This design was run with a modified .lib file in place of the original IHP SG13G2 PDK's. Gate delays, capacitances and power were changed (see the excerpt below), so these are not the results of the original IHP SG13G2. The PDK's .lef, .gds and wire RC files are unchanged.

--- config.mk ---
export PLATFORM = ihp-sg13g2
export DESIGN_NAME = vector_loader_flat
export DESIGN_NICKNAME = d
export VERILOG_FILES = /design/src/rtl/vector_loader_pkg.sv /design/src/rtl/vector_loader_if.sv /design/src/rtl/vector_loader_adder8.sv /design/src/rtl/vector_loader.sv /design/src/flat_wrapper.sv
export SDC_FILE = /design/constraint.sdc
export NUM_CORES = 1
export LEC_CHECK = 0
export BUFFER_PORTS_ARGS = -buffer_cell sg13g2_buf_2
export CORE_ASPECT_RATIO = 1.5
export CORE_UTILIZATION = 30
export CTS_CLUSTER_DIAMETER = 30
export DETAILED_ROUTE_END_ITERATION = 8
export GPL_ROUTABILITY_DRIVEN = 0
export LIB_FILES = /design/modified/sg13g2_stdcell_typ_1p20V_25C.lib
export MAX_ROUTING_LAYER = Metal4
export PLACE_DENSITY = 0.49
export SETUP_SLACK_MARGIN = 0.5
export SYNTH_ARGS = -nofsm -noshare
export SYNTH_HDL_FRONTEND = slang
export SYNTH_SLANG_ARGS = --single-unit
--- constraint.sdc ---
create_clock -name clk -period 28.4 [get_ports clk]
set_input_delay 5.68 -clock clk [delete_from_list [all_inputs] [get_ports clk]]
set_output_delay 5.68 -clock clk [all_outputs]
set_load 0.02 [all_outputs]
--- src/rtl/vector_loader_pkg.sv ---
`default_nettype none
// ============================================================================
// Module   : vector_loader_pkg
// Purpose  : Shared lane width and loader/accumulator state encodings.
// Contents : VARWIDTH  - lane width in bits (32)
//            state_t   - STATE_LOAD (0), STATE_READY (1)
// Revision : 1.0 - initial release
// ============================================================================
package vector_loader_pkg;

  localparam int VARWIDTH = 32;

  typedef enum logic [0:0] {
    STATE_LOAD  = 1'b0,
    STATE_READY = 1'b1
  } state_t;

endpackage : vector_loader_pkg
`default_nettype wire

--- src/rtl/vector_loader_if.sv ---
`default_nettype none
// ============================================================================
// Module   : vector_loader_if
// Purpose  : Producer/consumer bundle of the vector loader.
// Ports    : in_valid/in_word/last/in_ready - word handshake (producer side)
//            ack/rdy/vals/count              - vector handshake (consumer side)
// Modports : master - environment driving words and ack
//            slave  - the loader itself
// Revision : 1.0 - initial release
// ============================================================================
interface vector_loader_if
  import vector_loader_pkg::*;
#(
  parameter int WIDTH = 16
);

  logic                      in_valid;
  logic [VARWIDTH-1:0]       in_word;
  logic                      last;
  logic                      in_ready;
  logic                      ack;
  logic                      rdy;
  logic [VARWIDTH*WIDTH-1:0] vals;
  logic [7:0]                count;

  modport master (
    output in_valid, in_word, last, ack,
    input  in_ready, rdy, vals, count
  );

  modport slave (
    input  in_valid, in_word, last, ack,
    output in_ready, rdy, vals, count
  );

endinterface : vector_loader_if
`default_nettype wire

--- src/rtl/vector_loader_adder8.sv ---
`default_nettype none
// ============================================================================
// Module   : adder8
// Purpose  : 8-bit ripple adder with carry in/out.
// Ports    : a, b   - operands
//            cin    - carry in
//            sum    - 8-bit sum
//            cout   - carry out
// Revision : 1.0 - initial release
// ============================================================================
module adder8 (
  input  logic [7:0] a,
  input  logic [7:0] b,
  input  logic       cin,
  output logic [7:0] sum,
  output logic       cout
);

  assign {cout, sum} = {1'b0, a} + {1'b0, b} + {8'b0, cin};

endmodule : adder8
`default_nettype wire

--- src/rtl/vector_loader.sv ---
`default_nettype none
// ============================================================================
// Module   : vector_loader
// Purpose  : Collects a stream of 32-bit words into a WIDTH-lane vector and
//            presents it to a consumer until acknowledged.
// Ports    : clk  - rising-edge clock
//            rst  - asynchronous active-high reset
//            EN   - global enable; all state freezes while low
//            bus  - vector_loader_if.slave (word and vector handshakes)
// Params   : WIDTH - lane count, even, 2..128
// Macro    : LOADER_ZEROPAD_EN - an accepted word with last=1 ends the vector
//            early; unwritten lanes stay 0
// Revision : 1.0 - initial release
// ============================================================================
module vector_loader
  import vector_loader_pkg::*;
#(
  parameter int WIDTH = 16
) (
  input  logic            clk,
  input  logic            rst,
  input  logic            EN,
  vector_loader_if.slave  bus
);

  state_t     state_q, state_d;
  logic [7:0] count_q, count_d;

  logic       w_accept;
  logic       w_clear;
  logic       w_full;
  logic       w_short_end;
  logic [7:0] w_sum;
  logic       w_cout;

  // The increment result is also used to spot the final lane: count+1 == WIDTH
  // is the same as count == WIDTH-1, and reusing the carry keeps the compare
  // 9 bits wide so it can never alias.
  adder8 u_inc (
    .a    (count_q),
    .b    (8'd0),
    .cin  (1'b1),
    .sum  (w_sum),
    .cout (w_cout)
  );

  assign bus.in_ready = !rst && EN && (state_q == STATE_LOAD);
  assign w_accept     = bus.in_ready && bus.in_valid;
  assign w_clear      = EN && (state_q == STATE_READY) && bus.ack;
  assign w_full       = ({w_cout, w_sum} == 9'(WIDTH));

`ifdef LOADER_ZEROPAD_EN
  assign w_short_end  = bus.last;
`else
  // last has no effect in this build; the AND keeps the input formally read.
  assign w_short_end  = bus.last & 1'b0;
`endif

  always_comb begin
    state_d = state_q;
    count_d = count_q;
    case (state_q)
      STATE_LOAD: begin
        if (w_accept) begin
          count_d = w_sum;
          if (w_full || w_short_end) begin
            state_d = STATE_READY;
          end
        end
      end
      STATE_READY: begin
        if (w_clear) begin
          count_d = 8'd0;
          state_d = STATE_LOAD;
        end
      end
      default: begin
        state_d = STATE_LOAD;
        count_d = 8'd0;
      end
    endcase
  end

  always_ff @(posedge clk or posedge rst) begin
    if (rst) begin
      state_q <= STATE_LOAD;
      count_q <= 8'd0;
    end else begin
      state_q <= state_d;
      count_q <= count_d;
    end
  end

  // One register per lane; a lane is written only when count points at it,
  // so each lane is loaded at most once per vector and unwritten lanes keep
  // the zero left by reset or ack.
  for (genvar i = 0; i < WIDTH; i++) begin : g_lane
    logic [VARWIDTH-1:0] lane_q, lane_d;

    always_comb begin
      lane_d = lane_q;
      if (w_clear) begin
        lane_d = '0;
      end else if (w_accept && (count_q == 8'(i))) begin
        lane_d = bus.in_word;
      end
    end

    always_ff @(posedge clk or posedge rst) begin
      if (rst) begin
        lane_q <= '0;
      end else begin
        lane_q <= lane_d;
      end
    end

    assign bus.vals[(i+1)*VARWIDTH-1 : i*VARWIDTH] = lane_q;
  end

  assign bus.rdy   = (state_q == STATE_READY);
  assign bus.count = count_q;

endmodule : vector_loader
`default_nettype wire

--- src/flat_wrapper.sv ---
// flat-port wrapper written by rule: the top's interface ports become plain ports
module vector_loader_flat import vector_loader_pkg::*;
#(
  parameter int WIDTH = 16
)
  (clk, rst, EN, bus_in_valid, bus_in_word, bus_last, bus_ack, bus_in_ready, bus_rdy, bus_vals, bus_count);
  vector_loader_if #(.WIDTH(WIDTH)) bus_i ();
  input  logic clk;
  input  logic rst;
  input  logic EN;
  input wire logic [$bits(bus_i.in_valid)-1:0] bus_in_valid;
  input wire logic [$bits(bus_i.in_word)-1:0] bus_in_word;
  input wire logic [$bits(bus_i.last)-1:0] bus_last;
  input wire logic [$bits(bus_i.ack)-1:0] bus_ack;
  output wire logic [$bits(bus_i.in_ready)-1:0] bus_in_ready;
  output wire logic [$bits(bus_i.rdy)-1:0] bus_rdy;
  output wire logic [$bits(bus_i.vals)-1:0] bus_vals;
  output wire logic [$bits(bus_i.count)-1:0] bus_count;
  assign bus_i.in_valid = bus_in_valid;
  assign bus_i.in_word = bus_in_word;
  assign bus_i.last = bus_last;
  assign bus_i.ack = bus_ack;
  assign bus_in_ready = bus_i.in_ready;
  assign bus_rdy = bus_i.rdy;
  assign bus_vals = bus_i.vals;
  assign bus_count = bus_i.count;
  vector_loader #(.WIDTH(WIDTH)) u_core (.clk(clk), .rst(rst), .EN(EN), .bus(bus_i));
endmodule
--- ihp-sg13g2_excerpts/config.mk ---
# From ihp-sg13g2/config.mk (excerpt)
# The design's config.mk overrides what is set with ?=.
export DONT_USE_CELLS += \
sg13g2_lgcp_1 \
sg13g2_sighold \
sg13g2_slgcp_1 \
sg13g2_dfrbp_2
export IO_PLACER_V ?= Metal2
export IO_PLACER_H ?= Metal3
export MIN_ROUTING_LAYER    ?= Metal2
export MAX_ROUTING_LAYER    ?= Metal5
--- ihp-sg13g2_excerpts/tech.lef ---
# From ihp-sg13g2/lef/sg13g2_tech.lef (excerpt)
LAYER Metal1
  TYPE ROUTING ;
  DIRECTION HORIZONTAL ;
  PITCH 0.42 ;
  WIDTH 0.16 ;
END Metal1
LAYER Metal2
  TYPE ROUTING ;
  DIRECTION VERTICAL ;
  PITCH 0.48 ;
  WIDTH 0.20 ;
END Metal2
LAYER Metal3
  TYPE ROUTING ;
  DIRECTION HORIZONTAL ;
  PITCH 0.42 ;
  WIDTH 0.20 ;
END Metal3
LAYER Metal4
  TYPE ROUTING ;
  DIRECTION VERTICAL ;
  PITCH 0.48 ;
  WIDTH 0.20 ;
END Metal4
LAYER Metal5
  TYPE ROUTING ;
  DIRECTION HORIZONTAL ;
  PITCH 0.42 ;
  WIDTH 0.20 ;
END Metal5
# From ihp-sg13g2/lef/sg13g2_stdcell.lef (excerpt)
SITE CoreSite
  CLASS CORE ;
  SIZE 0.48 BY 3.78 ;
END CoreSite
--- ihp-sg13g2_excerpts/setRC.tcl ---
# From ihp-sg13g2/setRC.tcl (excerpt)
# Resistance in kohm and capacitance in pF, per um of wire. Final timing uses extracted values instead.
set_layer_rc -layer Metal2 -resistance 2.53519E-03 -capacitance 1.69121E-04
set_layer_rc -layer Metal3 -resistance 1.54329E-03 -capacitance 1.82832E-04
set_layer_rc -layer Metal4 -resistance 6.31424E-04 -capacitance 1.66454E-04
set_layer_rc -layer Metal5 -resistance 6.84051E-04 -capacitance 8.57431E-05
set_wire_rc -signal -resistance 2.07259E-03 -capacitance 1.73072E-04
set_wire_rc -clock -resistance 2.48603E-03 -capacitance 1.44812E-04
--- ihp-sg13g2_excerpts/modified/cells.lib ---
/* modified .lib (not the original values) */
/* Excerpt of the modified library that the flow read. Cells: for some kinds of gate, the type with
   the most total area after synthesis (run 1). It also covers part of the worst setup path after
   synthesis (run 1). Delay tables are given for some arcs of that path, cut to the rows and columns
   near its slews and loads. The other tables are samples, cut to their first index points.
   Everything else is left out. */
/* /design/modified/sg13g2_stdcell_typ_1p20V_25C.lib (modified) */
library (sg13g2_stdcell_typ_1p20V_25C) {
  delay_model : table_lookup;
  capacitive_load_unit (1,pf);
  leakage_power_unit : "1pW";
  time_unit : "1ns";
  voltage_unit : "1V";
  nom_voltage : 1.2;
  power_lut_template (POWER_7x7ds1) {
    variable_1 : input_transition_time;
    variable_2 : total_output_net_capacitance;
  }
  lu_table_template (TIMING_DELAY_7x7ds1) {
    variable_1 : input_net_transition;
    variable_2 : total_output_net_capacitance;
  }
  power_lut_template (passive_POWER_7x1ds1) {
    variable_1 : input_transition_time;
  }
  cell (sg13g2_a21oi_1) {
    area : 9.072;
    cell_leakage_power : 114.477;
    pin (Y) {
      direction : "output";
      function : "!((A1*A2)+B1)";
      max_capacitance : 0.3;
      timing () {
        related_pin : "A1";
        timing_sense : negative_unate;
        timing_type : combinational;
        cell_rise (TIMING_DELAY_7x7ds1) {
          index_1 ("0.0186, 0.0966, 0.174");
          index_2 ("0.001, 0.0234, 0.039");
          values ( \
            "0.03659, 0.139388, 0.209614", \
            "0.0566653, 0.164706, 0.235263", \
            "0.0676545, 0.185993, 0.257447" \
          );
        }
      }
    }
    pin (A1) {
      direction : "input";
      capacitance : 0.00286322;
    }
    pin (A2) {
      direction : "input";
      capacitance : 0.00289702;
    }
    pin (B1) {
      direction : "input";
      capacitance : 0.00273438;
    }
  }
  cell (sg13g2_and2_1) {
    area : 9.072;
    cell_leakage_power : 243.57;
    pin (X) {
      direction : "output";
      function : "(A*B)";
      max_capacitance : 0.3;
      timing () {
        related_pin : "A";
        timing_sense : positive_unate;
        timing_type : combinational;
        cell_rise (TIMING_DELAY_7x7ds1) {
          index_1 ("0.0186, 0.0966, 0.174");
          index_2 ("0.001, 0.0234");
          values ( \
            "0.0450823, 0.0918558", \
            "0.0669713, 0.114407", \
            "0.0813355, 0.129333" \
          );
        }
      }
      internal_power () {
        related_pin : "B";
        rise_power (POWER_7x7ds1) {
          index_1 ("0.0186, 0.0966, 0.174");
          index_2 ("0.001, 0.0234");
          values ( \
            "0.00588025, 0.00618311", \
            "0.00569473, 0.00596584", \
            "0.00566093, 0.00588693" \
          );
        }
      }
    }
    pin (A) {
      direction : "input";
      capacitance : 0.00239001;
    }
    pin (B) {
      direction : "input";
      capacitance : 0.00238395;
    }
  }
  cell (sg13g2_buf_2) {
    area : 9.072;
    cell_leakage_power : 226.931;
    pin (X) {
      direction : "output";
      function : "A";
      max_capacitance : 0.6;
      timing () {
        related_pin : "A";
        timing_sense : positive_unate;
        timing_type : combinational;
        cell_rise (TIMING_DELAY_7x7ds1) {
          index_1 ("0.0186, 0.0966");
          index_2 ("0.001, 0.0468, 0.078");
          values ( \
            "0.0426119, 0.0959135, 0.129175", \
            "0.0710664, 0.125189, 0.158414" \
          );
        }
      }
    }
    pin (A) {
      direction : "input";
      capacitance : 0.0028288;
    }
  }
  cell (sg13g2_dfrbpq_1) {
    area : 48.9888;
    cell_leakage_power : 525.831;
    pin (Q) {
      direction : "output";
      function : "IQ";
      max_capacitance : 0.3;
      timing () {
        related_pin : "CLK";
        timing_sense : non_unate;
        timing_type : rising_edge;
        cell_rise (TIMING_DELAY_7x7ds1) {
          index_1 ("0.0186, 0.0966");
          index_2 ("0.001, 0.0234, 0.039");
          values ( \
            "0.164128, 0.232634, 0.278116", \
            "0.203577, 0.272687, 0.318291" \
          );
        }
      }
    }
    pin (CLK) {
      direction : "input";
      capacitance : 0.00296356;
      internal_power () {
        rise_power (passive_POWER_7x1ds1) {
          index_1 ("0.0186, 0.0966, 0.174");
          values ( \
            "0.00972118, 0.00938124, 0.00940447" \
          );
        }
      }
    }
    pin (D) {
      direction : "input";
      capacitance : 0.00151899;
    }
    pin (RESET_B) {
      direction : "input";
      capacitance : 0.00544273;
    }
    ff (IQ,IQN) {
      clear : "RESET_B'";
      clocked_on : "CLK";
      next_state : "D";
    }
  }
  cell (sg13g2_inv_1) {
    area : 5.4432;
    cell_leakage_power : 69.3035;
    pin (Y) {
      direction : "output";
      function : "!(A)";
      max_capacitance : 0.3;
      timing () {
        related_pin : "A";
        timing_sense : negative_unate;
        timing_type : combinational;
        cell_rise (TIMING_DELAY_7x7ds1) {
          index_1 ("0.0186, 0.0966, 0.174");
          index_2 ("0.001, 0.0234");
          values ( \
            "0.0154235, 0.0636727", \
            "0.0298751, 0.0955342", \
            "0.0370945, 0.120773" \
          );
        }
      }
    }
    pin (A) {
      direction : "input";
      capacitance : 0.00223661;
    }
  }
  cell (sg13g2_mux2_1) {
    area : 18.144;
    cell_leakage_power : 357.192;
    pin (X) {
      direction : "output";
      function : "(!S*A0)+(S*A1)";
      max_capacitance : 0.3;
      timing () {
        related_pin : "A0";
        timing_sense : positive_unate;
        timing_type : combinational;
        cell_rise (TIMING_DELAY_7x7ds1) {
          index_1 ("0.0186, 0.0966, 0.174");
          index_2 ("0.001, 0.0234");
          values ( \
            "0.0668757, 0.126655", \
            "0.0969375, 0.156998", \
            "0.117394, 0.178211" \
          );
        }
      }
      internal_power () {
        related_pin : "S";
        rise_power (POWER_7x7ds1) {
          index_1 ("0.0186, 0.0966, 0.174");
          index_2 ("0.001, 0.0234");
          values ( \
            "0.00726142, 0.0075659", \
            "0.00718834, 0.00747738", \
            "0.00716338, 0.00739578" \
          );
        }
      }
    }
    pin (A0) {
      direction : "input";
      capacitance : 0.00264152;
    }
    pin (A1) {
      direction : "input";
      capacitance : 0.00274038;
    }
    pin (S) {
      direction : "input";
      capacitance : 0.00479779;
    }
  }
  cell (sg13g2_nand3_1) {
    area : 9.072;
    cell_leakage_power : 83.6974;
    pin (Y) {
      direction : "output";
      function : "!(A*B*C)";
      max_capacitance : 0.3;
      timing () {
        related_pin : "A";
        timing_sense : negative_unate;
        timing_type : combinational;
        cell_rise (TIMING_DELAY_7x7ds1) {
          index_1 ("0.0186, 0.0966, 0.174");
          index_2 ("0.001, 0.0234, 0.039");
          values ( \
            "0.0294614, 0.102795, 0.15252", \
            "0.0566883, 0.152223, 0.203547", \
            "0.0701989, 0.191501, 0.248739" \
          );
        }
      }
    }
    pin (A) {
      direction : "input";
      capacitance : 0.0024478;
    }
    pin (B) {
      direction : "input";
      capacitance : 0.00255807;
    }
    pin (C) {
      direction : "input";
      capacitance : 0.00253229;
    }
  }
  cell (sg13g2_nor2b_1) {
    area : 9.072;
    cell_leakage_power : 160.217;
    pin (Y) {
      direction : "output";
      function : "!(A+!B_N)";
      max_capacitance : 0.3;
      timing () {
        related_pin : "A";
        timing_sense : negative_unate;
        timing_type : combinational;
        cell_rise (TIMING_DELAY_7x7ds1) {
          index_1 ("0.0186, 0.0966, 0.174");
          index_2 ("0.001, 0.0234, 0.039");
          values ( \
            "0.0282576, 0.13447, 0.206605", \
            "0.0466033, 0.162688, 0.234914", \
            "0.056493, 0.189442, 0.262807" \
          );
        }
      }
    }
    pin (A) {
      direction : "input";
      capacitance : 0.00225108;
    }
    pin (B_N) {
      direction : "input";
      capacitance : 0.00174477;
    }
  }
  cell (sg13g2_o21ai_1) {
    area : 9.072;
    cell_leakage_power : 224.153;
    pin (Y) {
      direction : "output";
      function : "!((A1+A2)*B1)";
      max_capacitance : 0.3;
      timing () {
        related_pin : "A1";
        timing_sense : negative_unate;
        timing_type : combinational;
        cell_rise (TIMING_DELAY_7x7ds1) {
          index_1 ("0.0186, 0.0966, 0.174");
          index_2 ("0.001, 0.0234, 0.039");
          values ( \
            "0.0487943, 0.163248, 0.241618", \
            "0.0696043, 0.186903, 0.265481", \
            "0.0831353, 0.207148, 0.286013" \
          );
        }
      }
    }
    pin (A1) {
      direction : "input";
      capacitance : 0.00266352;
    }
    pin (A2) {
      direction : "input";
      capacitance : 0.00263907;
    }
    pin (B1) {
      direction : "input";
      capacitance : 0.00253561;
    }
  }
  cell (sg13g2_or4_1) {
    area : 14.5152;
    cell_leakage_power : 254.423;
    pin (X) {
      direction : "output";
      function : "(A+B+C+D)";
      max_capacitance : 0.3;
      timing () {
        related_pin : "A";
        timing_sense : positive_unate;
        timing_type : combinational;
        cell_rise (TIMING_DELAY_7x7ds1) {
          index_1 ("0.0186, 0.0966");
          index_2 ("0.001, 0.0234, 0.039");
          values ( \
            "0.063497, 0.12896, 0.170493", \
            "0.103992, 0.169311, 0.210859" \
          );
        }
      }
    }
    pin (A) {
      direction : "input";
      capacitance : 0.00238082;
    }
    pin (B) {
      direction : "input";
      capacitance : 0.00229738;
    }
    pin (C) {
      direction : "input";
      capacitance : 0.00226724;
    }
    pin (D) {
      direction : "input";
      capacitance : 0.00219171;
    }
  }
}
The following results are with the modified .lib, not the original.
[The excerpt's cells in the synthesized netlist (run 1)]
Instances and area
  dfrbpq_1: number 521, area 25523.2 um2
  mux2_1: number 480, area 8709.1 um2
  and2_1: number 517, area 4690.2 um2
  buf_2: number 116, area 1052.4 um2
  nand3_1: number 45, area 408.2 um2
  o21ai_1: number 42, area 381.0 um2
  nor2b_1: number 5, area 45.4 um2
  a21oi_1: number 3, area 27.2 um2
  inv_1: number 3, area 16.3 um2
  or4_1: number 1, area 14.5 um2
  types not in the excerpt (17): number 162, area 1888.8 um2
  total: number 1895, area 42756.3 um2

[Worst setup path after synthesis (run 1), arc by arc]
Ideal clock, no wire load.
Launch
  path type: input -> output
  arrival at the input port: 5.6800 ns
Arcs
  buf_2: arc A to X, edge in and out rise to rise, input slew 0.0000 ns, output load 0.0146 pF, cell delay 0.0516 ns, output arrival 5.7316 ns
  and2_1: arc A to X, edge in and out rise to rise, input slew 0.0309 ns, output load 0.0200 pF, cell delay 0.0883 ns, output arrival 5.8199 ns
End of the path
  data arrival time: 5.8199 ns
  required time: 22.7200 ns
  setup slack: 16.9001 ns

The following results are with the modified .lib, not the original.
==> results.py, run 1 <==
metrics = {
    "pwr": {
        "pwr-share-seq_pct": 38.9,
        "p_int_w": 0.002169,
        "swShare_pct": 21.06,
        "share_comb_of_total_power_pct": 11.1,
        "p_clk_share_pct": 49.9,
        "total_power_w": 0.002760,
        "power.density_mw_per_mm2": 48.73,
        "switching_power_w": 0.0005811,
        "peakVddDrop_mv": 0.9226,
        "p_leak_nw": 10140,
    },
    "layout": {
        "drive_gt1_share_pct": 29.25,
        "area_growth_syn_to_layout_pct": 32.47,
        "nNetsFinal": 2753,
        "fin_cells": 2797,
        "diodes": 0,
    },
    "clocking": {
        "cts_tree": "done",
        "cts_hold_buffers": 0,
        "clk_latency_ns": 0.31,
        "clock-sinks": 521,
        "path_clk_slew_ns": 0.01,
        "clockRootBuffer": "buf_16",
        "clockBufferDepth": 4,
        "htreeDepth": 5,
        "numCtsBuffers": 173,
        "post_cts_resized": 0,
        "cts_setup_buffers": 0,
    },
    "setup_path": {
        "reg2reg_to": "u_core.g_lane[11].lane_q[18]$_DFFE_PP0P_",
        "crit_path_cell_trace": "buf_2 > nor2_2 > and2_1 > buf_2",
        "required_ns": 22.72,
        "cp_common_cell": "buf_2",
        "max_stage_delay_ns": 0.07,
        "rrSetupSlack_ns": 26.08,
        "timing.rr.start": "u_core.bus.count[4]$_DFFE_PP0P_",
        "cp_num_buf_inv": 2,
        "start_kind": "input port",
        "worstSetupPathType": "input port to output pin",
        "critPathCaptureType": "output pin",
        "critPathArrivalTime_ns": 5.96,
        "cp_max_fo": 4,
        "critPathSlowestCell": "nor2_2",
        "cpLargestDelayFamily": "simple AND/OR/NAND/NOR gates",
        "reg2reg_depth": 9,
    },
    "floorplanning": {
        "die_h_um": 497.4,
        "rows": 121,
        "die_w_um": 343.2,
        "ioPinCount": 560,
        "core_area_sq_mm": 0.1407,
        "tapCellCount": 0,
        "start_util_pct": 30.38,
        "die_area_sq_mm": 0.1707,
    },
    "outcome": {
        "violations": "fanout limit",
        "run_status": "finished with violations",
    },
    "logic_synthesis": {
        "syn_area_per_cell_sq_um": 22.56,
        "postSynthCellCount": 1895,
        "synth_flop_cell": "dfrbpq_1",
        "syn_nets": 1933,
        "ys_seq_area_share_pct": 59.69,
        "synth_cell_type_count": 27,
        "syn_area_sq_mm": 0.04276,
        "synth-seq-cells": 521,
        "ys_warn_count": 1,
    },
    "global_route": {
        "overflow": 0,
        "track_usage_pct": 12.47,
        "grt_first_pass_wirelength_mm": 170.7,
        "busiest_layer": "Metal2",
        "metal2_usage_pct": 21.42,
        "grt_util_metal3_pct": 15.31,
        "grt_pass1_vias": 18710,
        "grt_start_max_net_pins": 17,
        "use_metal4_pct": 0.05582,
        "antenna_found_initial": 0,
    },
    "drt": {
        "vias_per_cell": 5.974,
        "ant_nets": 0,
        "drt_iter0_drc": 771,
        "drt-total-wl_mm": 121.1,
        "wire_per_inst_um": 43.30,
        "vias": 16710,
        "drc": 0,
        "first_pass_iters": 4,
    },
    "timing": {
        "worstMarginPinSlew_ns": 1.057,
        "final_hold_viol_count": 0,
        "tns_ns": 0,
        "rsz0062_at_grt": "no",
        "post-route-period-util_pct": 40.97,
        "setup_slack_ns": 16.77,
        "finalCriticalPeriod_ns": 11.63,
        "max_freq_mhz": 85.95,
        "drv_fanout": 1,
        "relSlewSlack_pct": 57.86,
        "maxSlewViolCount": 0,
        "fin_hold_ws_ns": 0.2855,
        "fin_skew_ns": 0.01754,
        "setup_viol": 0,
    },
    "placed_design": {
        "dp_hpwl_mm": 94.17,
        "dp_slack_ns": 16.77,
        "placed_cells": 2540,
        "io_buffers": 558,
    },
    "min_path": {
        "holdCritStartpoint": "u_core.g_lane[15].lane_q[7]$_DFFE_PP0P_",
        "hold_depth": 2,
        "min_to": "u_core.g_lane[15].lane_q[7]$_DFFE_PP0P_",
        "min_path_type": "flop to flop",
    },
    "flow_run": {
        "cap_violations": 0,
    },
}
## registers in the layout (all words and copies together) (netlist names)
name,flops
u_core.bus.rdy,1
u_core.g_lane.lane_q,512
u_core.bus.count,8
## per-stage QoR
| stage | cell area (sq um) | utilization (%) |
|---|---|---|
| 2_1_floorplan | 42760 | - |
| 3_3_place_gp | 47610 | 33.83 |
| 3_5_place_dp | 47610 | 33.83 |
| 4_1_cts | 56640 | 40.25 |
| 5_1_grt | 56640 | 40.25 |
| 6_report | 56640 | 40.25 |
## cell usage after synthesis, types with 2 or more instances
master / n / area (sq um)
buf_16: 5 / 226.8
nor2b_1: 5 / 45.36
and4_1: 3 / 43.55
nand3_1: 45 / 408.2
and2_1: 517 / 4690
a21oi_1: 3 / 27.22
nor3_1: 3 / 27.22
o21ai_1: 42 / 381.0
buf_4: 43 / 624.2
inv_1: 3 / 16.33
nor2_1: 4 / 29.03
mux2_1: 480 / 8709
nand2_1: 40 / 290.3
buf_2: 116 / 1052
dfrbpq_1: 521 / 25520
buf_8: 8 / 188.7
a21o_1: 2 / 25.40
nand4_1: 3 / 32.66
buf_1: 44 / 319.3
## tightest hold or removal path: cells and delay by family, from the launching register on
kind	cells	cell delay, ns
AND/OR/NAND/NOR	1	0.04
AO/OA/AOI/OAI	1	0.03
flip-flops	1	0.18
## final cells by class
class	instances	area, sq um
Sequential cell	521	25520
Fill cell	8423	84090
Multi-Input combinational cell	1155	14810
Timing Repair Buffer	861	7261
Inverter	3	16.33
Clock buffer	226	8785
Clock inverter	31	246.8
## cell families (layout without fill, tap and decap cells)
group                  Yosys count  after routing  synth area share [%]
AO/OA/AOI/OAI                   48             48                 1.040
buffers and inverters          219           1121                 5.678
flip-flops                     521            521                 59.69
multiplexers                   480            480                 20.37
AND/OR/NAND/NOR                627            627                 13.22
## worst max path at each step
stage / slack [ns] / to / depth (start not counted) / start
5_1_grt: 16.76 / bus_in_ready / 4 / rst
4_1_cts: 16.77 / bus_in_ready / 4 / rst
6_report: 16.77 / bus_in_ready / 4 / rst
3_3_place_gp: 16.78 / bus_in_ready / 4 / rst
2_1_floorplan: 15.42 / u_core.bus.count[0]$_DFFE_PP0P_ / 1 / rst
3_5_place_dp: 16.77 / bus_in_ready / 4 / rst
## cell usage in the layout (no fill, tap or decap), types with 4 or more instances in the layout
| cell | n |
|---|---|
| buf_16 | 178 |
| buf_2 | 587 |
| nor2_1 | 4 |
| buf_1 | 303 |
| nor2b_1 | 5 |
| and2_1 | 517 |
| buf_8 | 19 |
| nand2_1 | 40 |
| o21ai_1 | 42 |
| inv_2 | 29 |
| dfrbpq_1 | 521 |
| mux2_1 | 480 |
| nand3_1 | 45 |
## routing by layer
| metal | share of wire [%] | routed length (um) | vias up |
|---|---|---|---|
| Metal4 | 1.3 | 1534 | 0 |
| Metal3 | 47 | 56810 | 140 |
| Metal1 | - | - | 8438 |
| Metal5 | 0 | 0 | - |
| Metal2 | 52 | 62760 | 8132 |
## power groups by stage
| stage | clock, W | combinational (W) | sequential (W) |
|---|---|---|---|
| final | 0.00138 | 0.000307 | 0.00107 |
| after global routing | 0.00141 | 0.000332 | 0.00109 |
| after CTS | 0.00138 | 0.000313 | 0.00108 |
| after detailed placement | 0 | 0.000311 | 0.00108 |
| after global placement | 0 | 0.000308 | 0.00108 |
| after floorplan | 0 | 0.000108 | 0.00114 |
(Power assumes the default switching activity.)
==> inputs of run 2 (changes only) <==
ABC_AREA = 1   (was not set)
PLACE_DENSITY = 0.5   (was 0.49)
clock period = 9.4 ns   (was 28.4 ns; I/O delays follow)
The following results are with the modified .lib, not the original.
==> run 2 against run 1 <==
Compared with the run above: the flow still finishes with violations (fanout limit); clock power rose to 3.2 times the previous value; combinational power grew to 5.6 times the previous value; count of clock-buffer cells in the layout grew 10; synthesized cell count rose by 56%; die area increased by 8.7%; register-to-register slack worse by 19 ns; utilization shrank 1.2 points; via count rose by 20%; largest cell class unchanged; largest power group unchanged; highest routed layer unchanged.
==> results.py, run 2 <==
metrics = {
    "logic_synthesis": {
        "synth_area_leaders": "dfrbpq_1 54%, nor2_2 8.5%, inv_1 7.5%",
        "synth.top_cell.area_share_pct": 54.49,
        "syn_area_sq_mm": 0.04684,
        "postSynthCellCount": 2953,
        "synth_flop_cell": "dfrbpq_1",
        "syn_nets": 2991,
        "yosysMostFrequentCell": "inv_1",
        "ys_warn_count": 1,
        "synth_cell_type_count": 26,
        "synth-seq-cells": 521,
        "ys_seq_area_share_pct": 54.49,
        "syn_area_per_cell_sq_um": 15.86,
        "yosysTopAreaCell": "dfrbpq_1",
        "synth_common_cells": "643 x inv_1, 521 x dfrbpq_1, 400 x nor2_1",
    },
    "layout": {
        "diodes": 0,
        "final_common_cell": "inv_1",
        "area_growth_syn_to_layout_pct": 28.73,
        "final_cell_mix": "642 x inv_1, 580 x buf_2, 521 x dfrbpq_1, 400 x nor2_1, 366 x nor2_2",
        "largest_reg_flops": 512,
        "top_register": "u_core.g_lane.lane_q",
        "postLayoutCellArea_sq_mm": 0.06030,
        "drive_gt1_share_pct": 36.09,
        "nNetsFinal": 3857,
    },
    "drt": {
        "wl_metal4_mm": 1.516,
        "vias": 20113,
        "wl_metal2_mm": 63.39,
        "ant_nets": 0,
        "drt-total-wl_mm": 128.9,
        "vias_per_cell": 5.141,
        "dr_wl_metal3_mm": 63.98,
        "drt_iter0_drc": 718,
        "top_layer": "Metal4",
        "wire_per_inst_um": 32.95,
        "first_pass_iters": 4,
        "drc": 0,
    },
    "pwr": {
        "power.density_mw_per_mm2": 163.4,
        "p_leak_nw": 11090,
        "peakVddDrop_mv": 2.438,
    },
    "timing": {
        "tns_ns": 0,
        "worstMarginPinSlew_ns": 0.6854,
        "relSlewSlack_pct": 72.66,
        "max_freq_mhz": 250.6,
        "final_hold_viol_count": 0,
        "post-route-period-util_pct": 42.45,
        "finalCriticalPeriod_ns": 3.990,
        "drv_fanout": 1,
        "setup_viol": 0,
        "fin_hold_ws_ns": 0.2790,
        "fin_skew_ns": 0.02732,
        "maxSlewViolCount": 0,
        "rsz0062_at_grt": "no",
    },
    "placed_design": {
        "postPlaceCellArea_sq_mm": 0.05067,
        "dp_hpwl_mm": 101.5,
        "io_buffers": 558,
    },
    "clocking": {
        "htreeDepth": 5,
        "cts_tree": "done",
        "post_cts_resized": 0,
        "path_clk_slew_ns": 0.02,
        "clockBufferDepth": 4,
        "cts_setup_buffers": 0,
        "cts_hold_buffers": 0,
        "clockRootBuffer": "buf_16",
        "numCtsBuffers": 182,
        "clock-sinks": 521,
        "clk_latency_ns": 0.32,
    },
    "floorplanning": {
        "core_area_sq_mm": 0.1546,
        "tapCellCount": 0,
        "ioPinCount": 560,
        "die_w_um": 357.6,
        "rows": 127,
        "die_area_sq_mm": 0.1856,
        "start_util_pct": 30.30,
        "die_h_um": 519.0,
    },
    "min_path": {
        "min_path_type": "flop to flop",
    },
    "setup_path": {
        "start_kind": "input port",
        "worstSetupPathType": "input port to output pin",
        "required_ns": 7.52,
        "critPathCaptureType": "output pin",
        "cp_max_fo": 2,
        "critPathArrivalTime_ns": 2.11,
    },
    "flow_run": {
        "cap_violations": 0,
    },
    "global_route": {
        "grt_first_pass_wirelength_mm": 183.6,
        "overflow": 0,
        "grt_pass1_vias": 21638,
        "grt_start_max_net_pins": 17,
        "track_usage_pct": 12.37,
        "antenna_found_initial": 0,
    },
    "outcome": {
        "run_status": "finished with violations",
        "violations": "fanout limit",
    },
}
## run 2: cell count changes after synthesis, moves of 186 or more
cell	change
a21oi_1	+257
and2_1	-516
inv_1	+640
inv_2	+186
mux2_1	-480
nor2_1	+396
nor2_2	+365
nor3_1	+254
## run 2: layout make-up
type | count | area, sq um
Clock buffer | 236 | 9319
Clock inverter | 41 | 308.4
Multi-Input combinational cell | 1378 | 12530
Sequential cell | 521 | 25520
Fill cell | 9757 | 94320
Timing Repair Buffer | 899 | 7537
Inverter | 837 | 5080
## run 2: per-stage QoR
| stage | utilization, % | setup WS (ns) | std cells | power [W] |
|---|---|---|---|---|
| after floorplan | - | 3.734 | 2953 | 0.004664 |
| after global routing | 39.00 | 5.386 | 3912 | 0.01023 |
| final | 39.00 | 5.410 | 3912 | 0.009852 |
| after global placement | 32.77 | 5.379 | 3635 | 0.005492 |
| after CTS | 39.00 | 5.418 | 3912 | 0.009913 |
| after detailed placement | 32.77 | 5.374 | 3635 | 0.005505 |
## run 2: layer usage
layer / vias to the layer above / track usage, %
Metal2: 9118 / 19.98
Metal5: - / -
Metal1: 10853 / -
Metal3: 142 / 16.08
Metal4: 0 / 0.1833
## run 2: power by group
group	switching, W	internal, W
Sequential	0.000260	0.00346
Clock	0.00113	0.00326
Combinational	0.00108	0.000652
Total	0.00247	0.00737
## run 2: final timing paths
check	from	end	slack, ns	depth (start not counted)
max in group asynchronous	rst	u_core.g_lane[11].lane_q[23]$_DFFE_PP0P_	6.12	10
min in group asynchronous	rst	u_core.g_lane[12].lane_q[14]$_DFFE_PP0P_	1.83	2
worst min register to register	u_core.g_lane[6].lane_q[29]$_DFFE_PP0P_	u_core.g_lane[6].lane_q[29]$_DFFE_PP0P_	0.28	2
worst max-delay path	rst	bus_in_ready	5.41	5
worst min-delay path	u_core.g_lane[6].lane_q[29]$_DFFE_PP0P_	u_core.g_lane[6].lane_q[29]$_DFFE_PP0P_	0.28	2
worst max register to register	u_core.bus.rdy$_DFF_PP0_	u_core.g_lane[3].lane_q[21]$_DFFE_PP0P_	7.19	13
## run 2: worst max-delay path: stages
cell and delay (ns):
buf_2 0.05, nor2_2 0.04, inv_2 0.02, nor2_1 0.04
buf_2 0.08
## run 2: logic make-up (layout without fill, tap and decap cells)
logic type / count (synthesis) / in the layout / share of synthesized area, %
xor gates and xnor gates: 1 / 1 / 0.03099
and+or+nand+nor: 1110 / 1110 / 21.54
DFF: 521 / 521 / 54.49
buffers and inverters: 1054 / 2013 / 18.76
AOI/OAI and AO/OA: 267 / 267 / 5.186
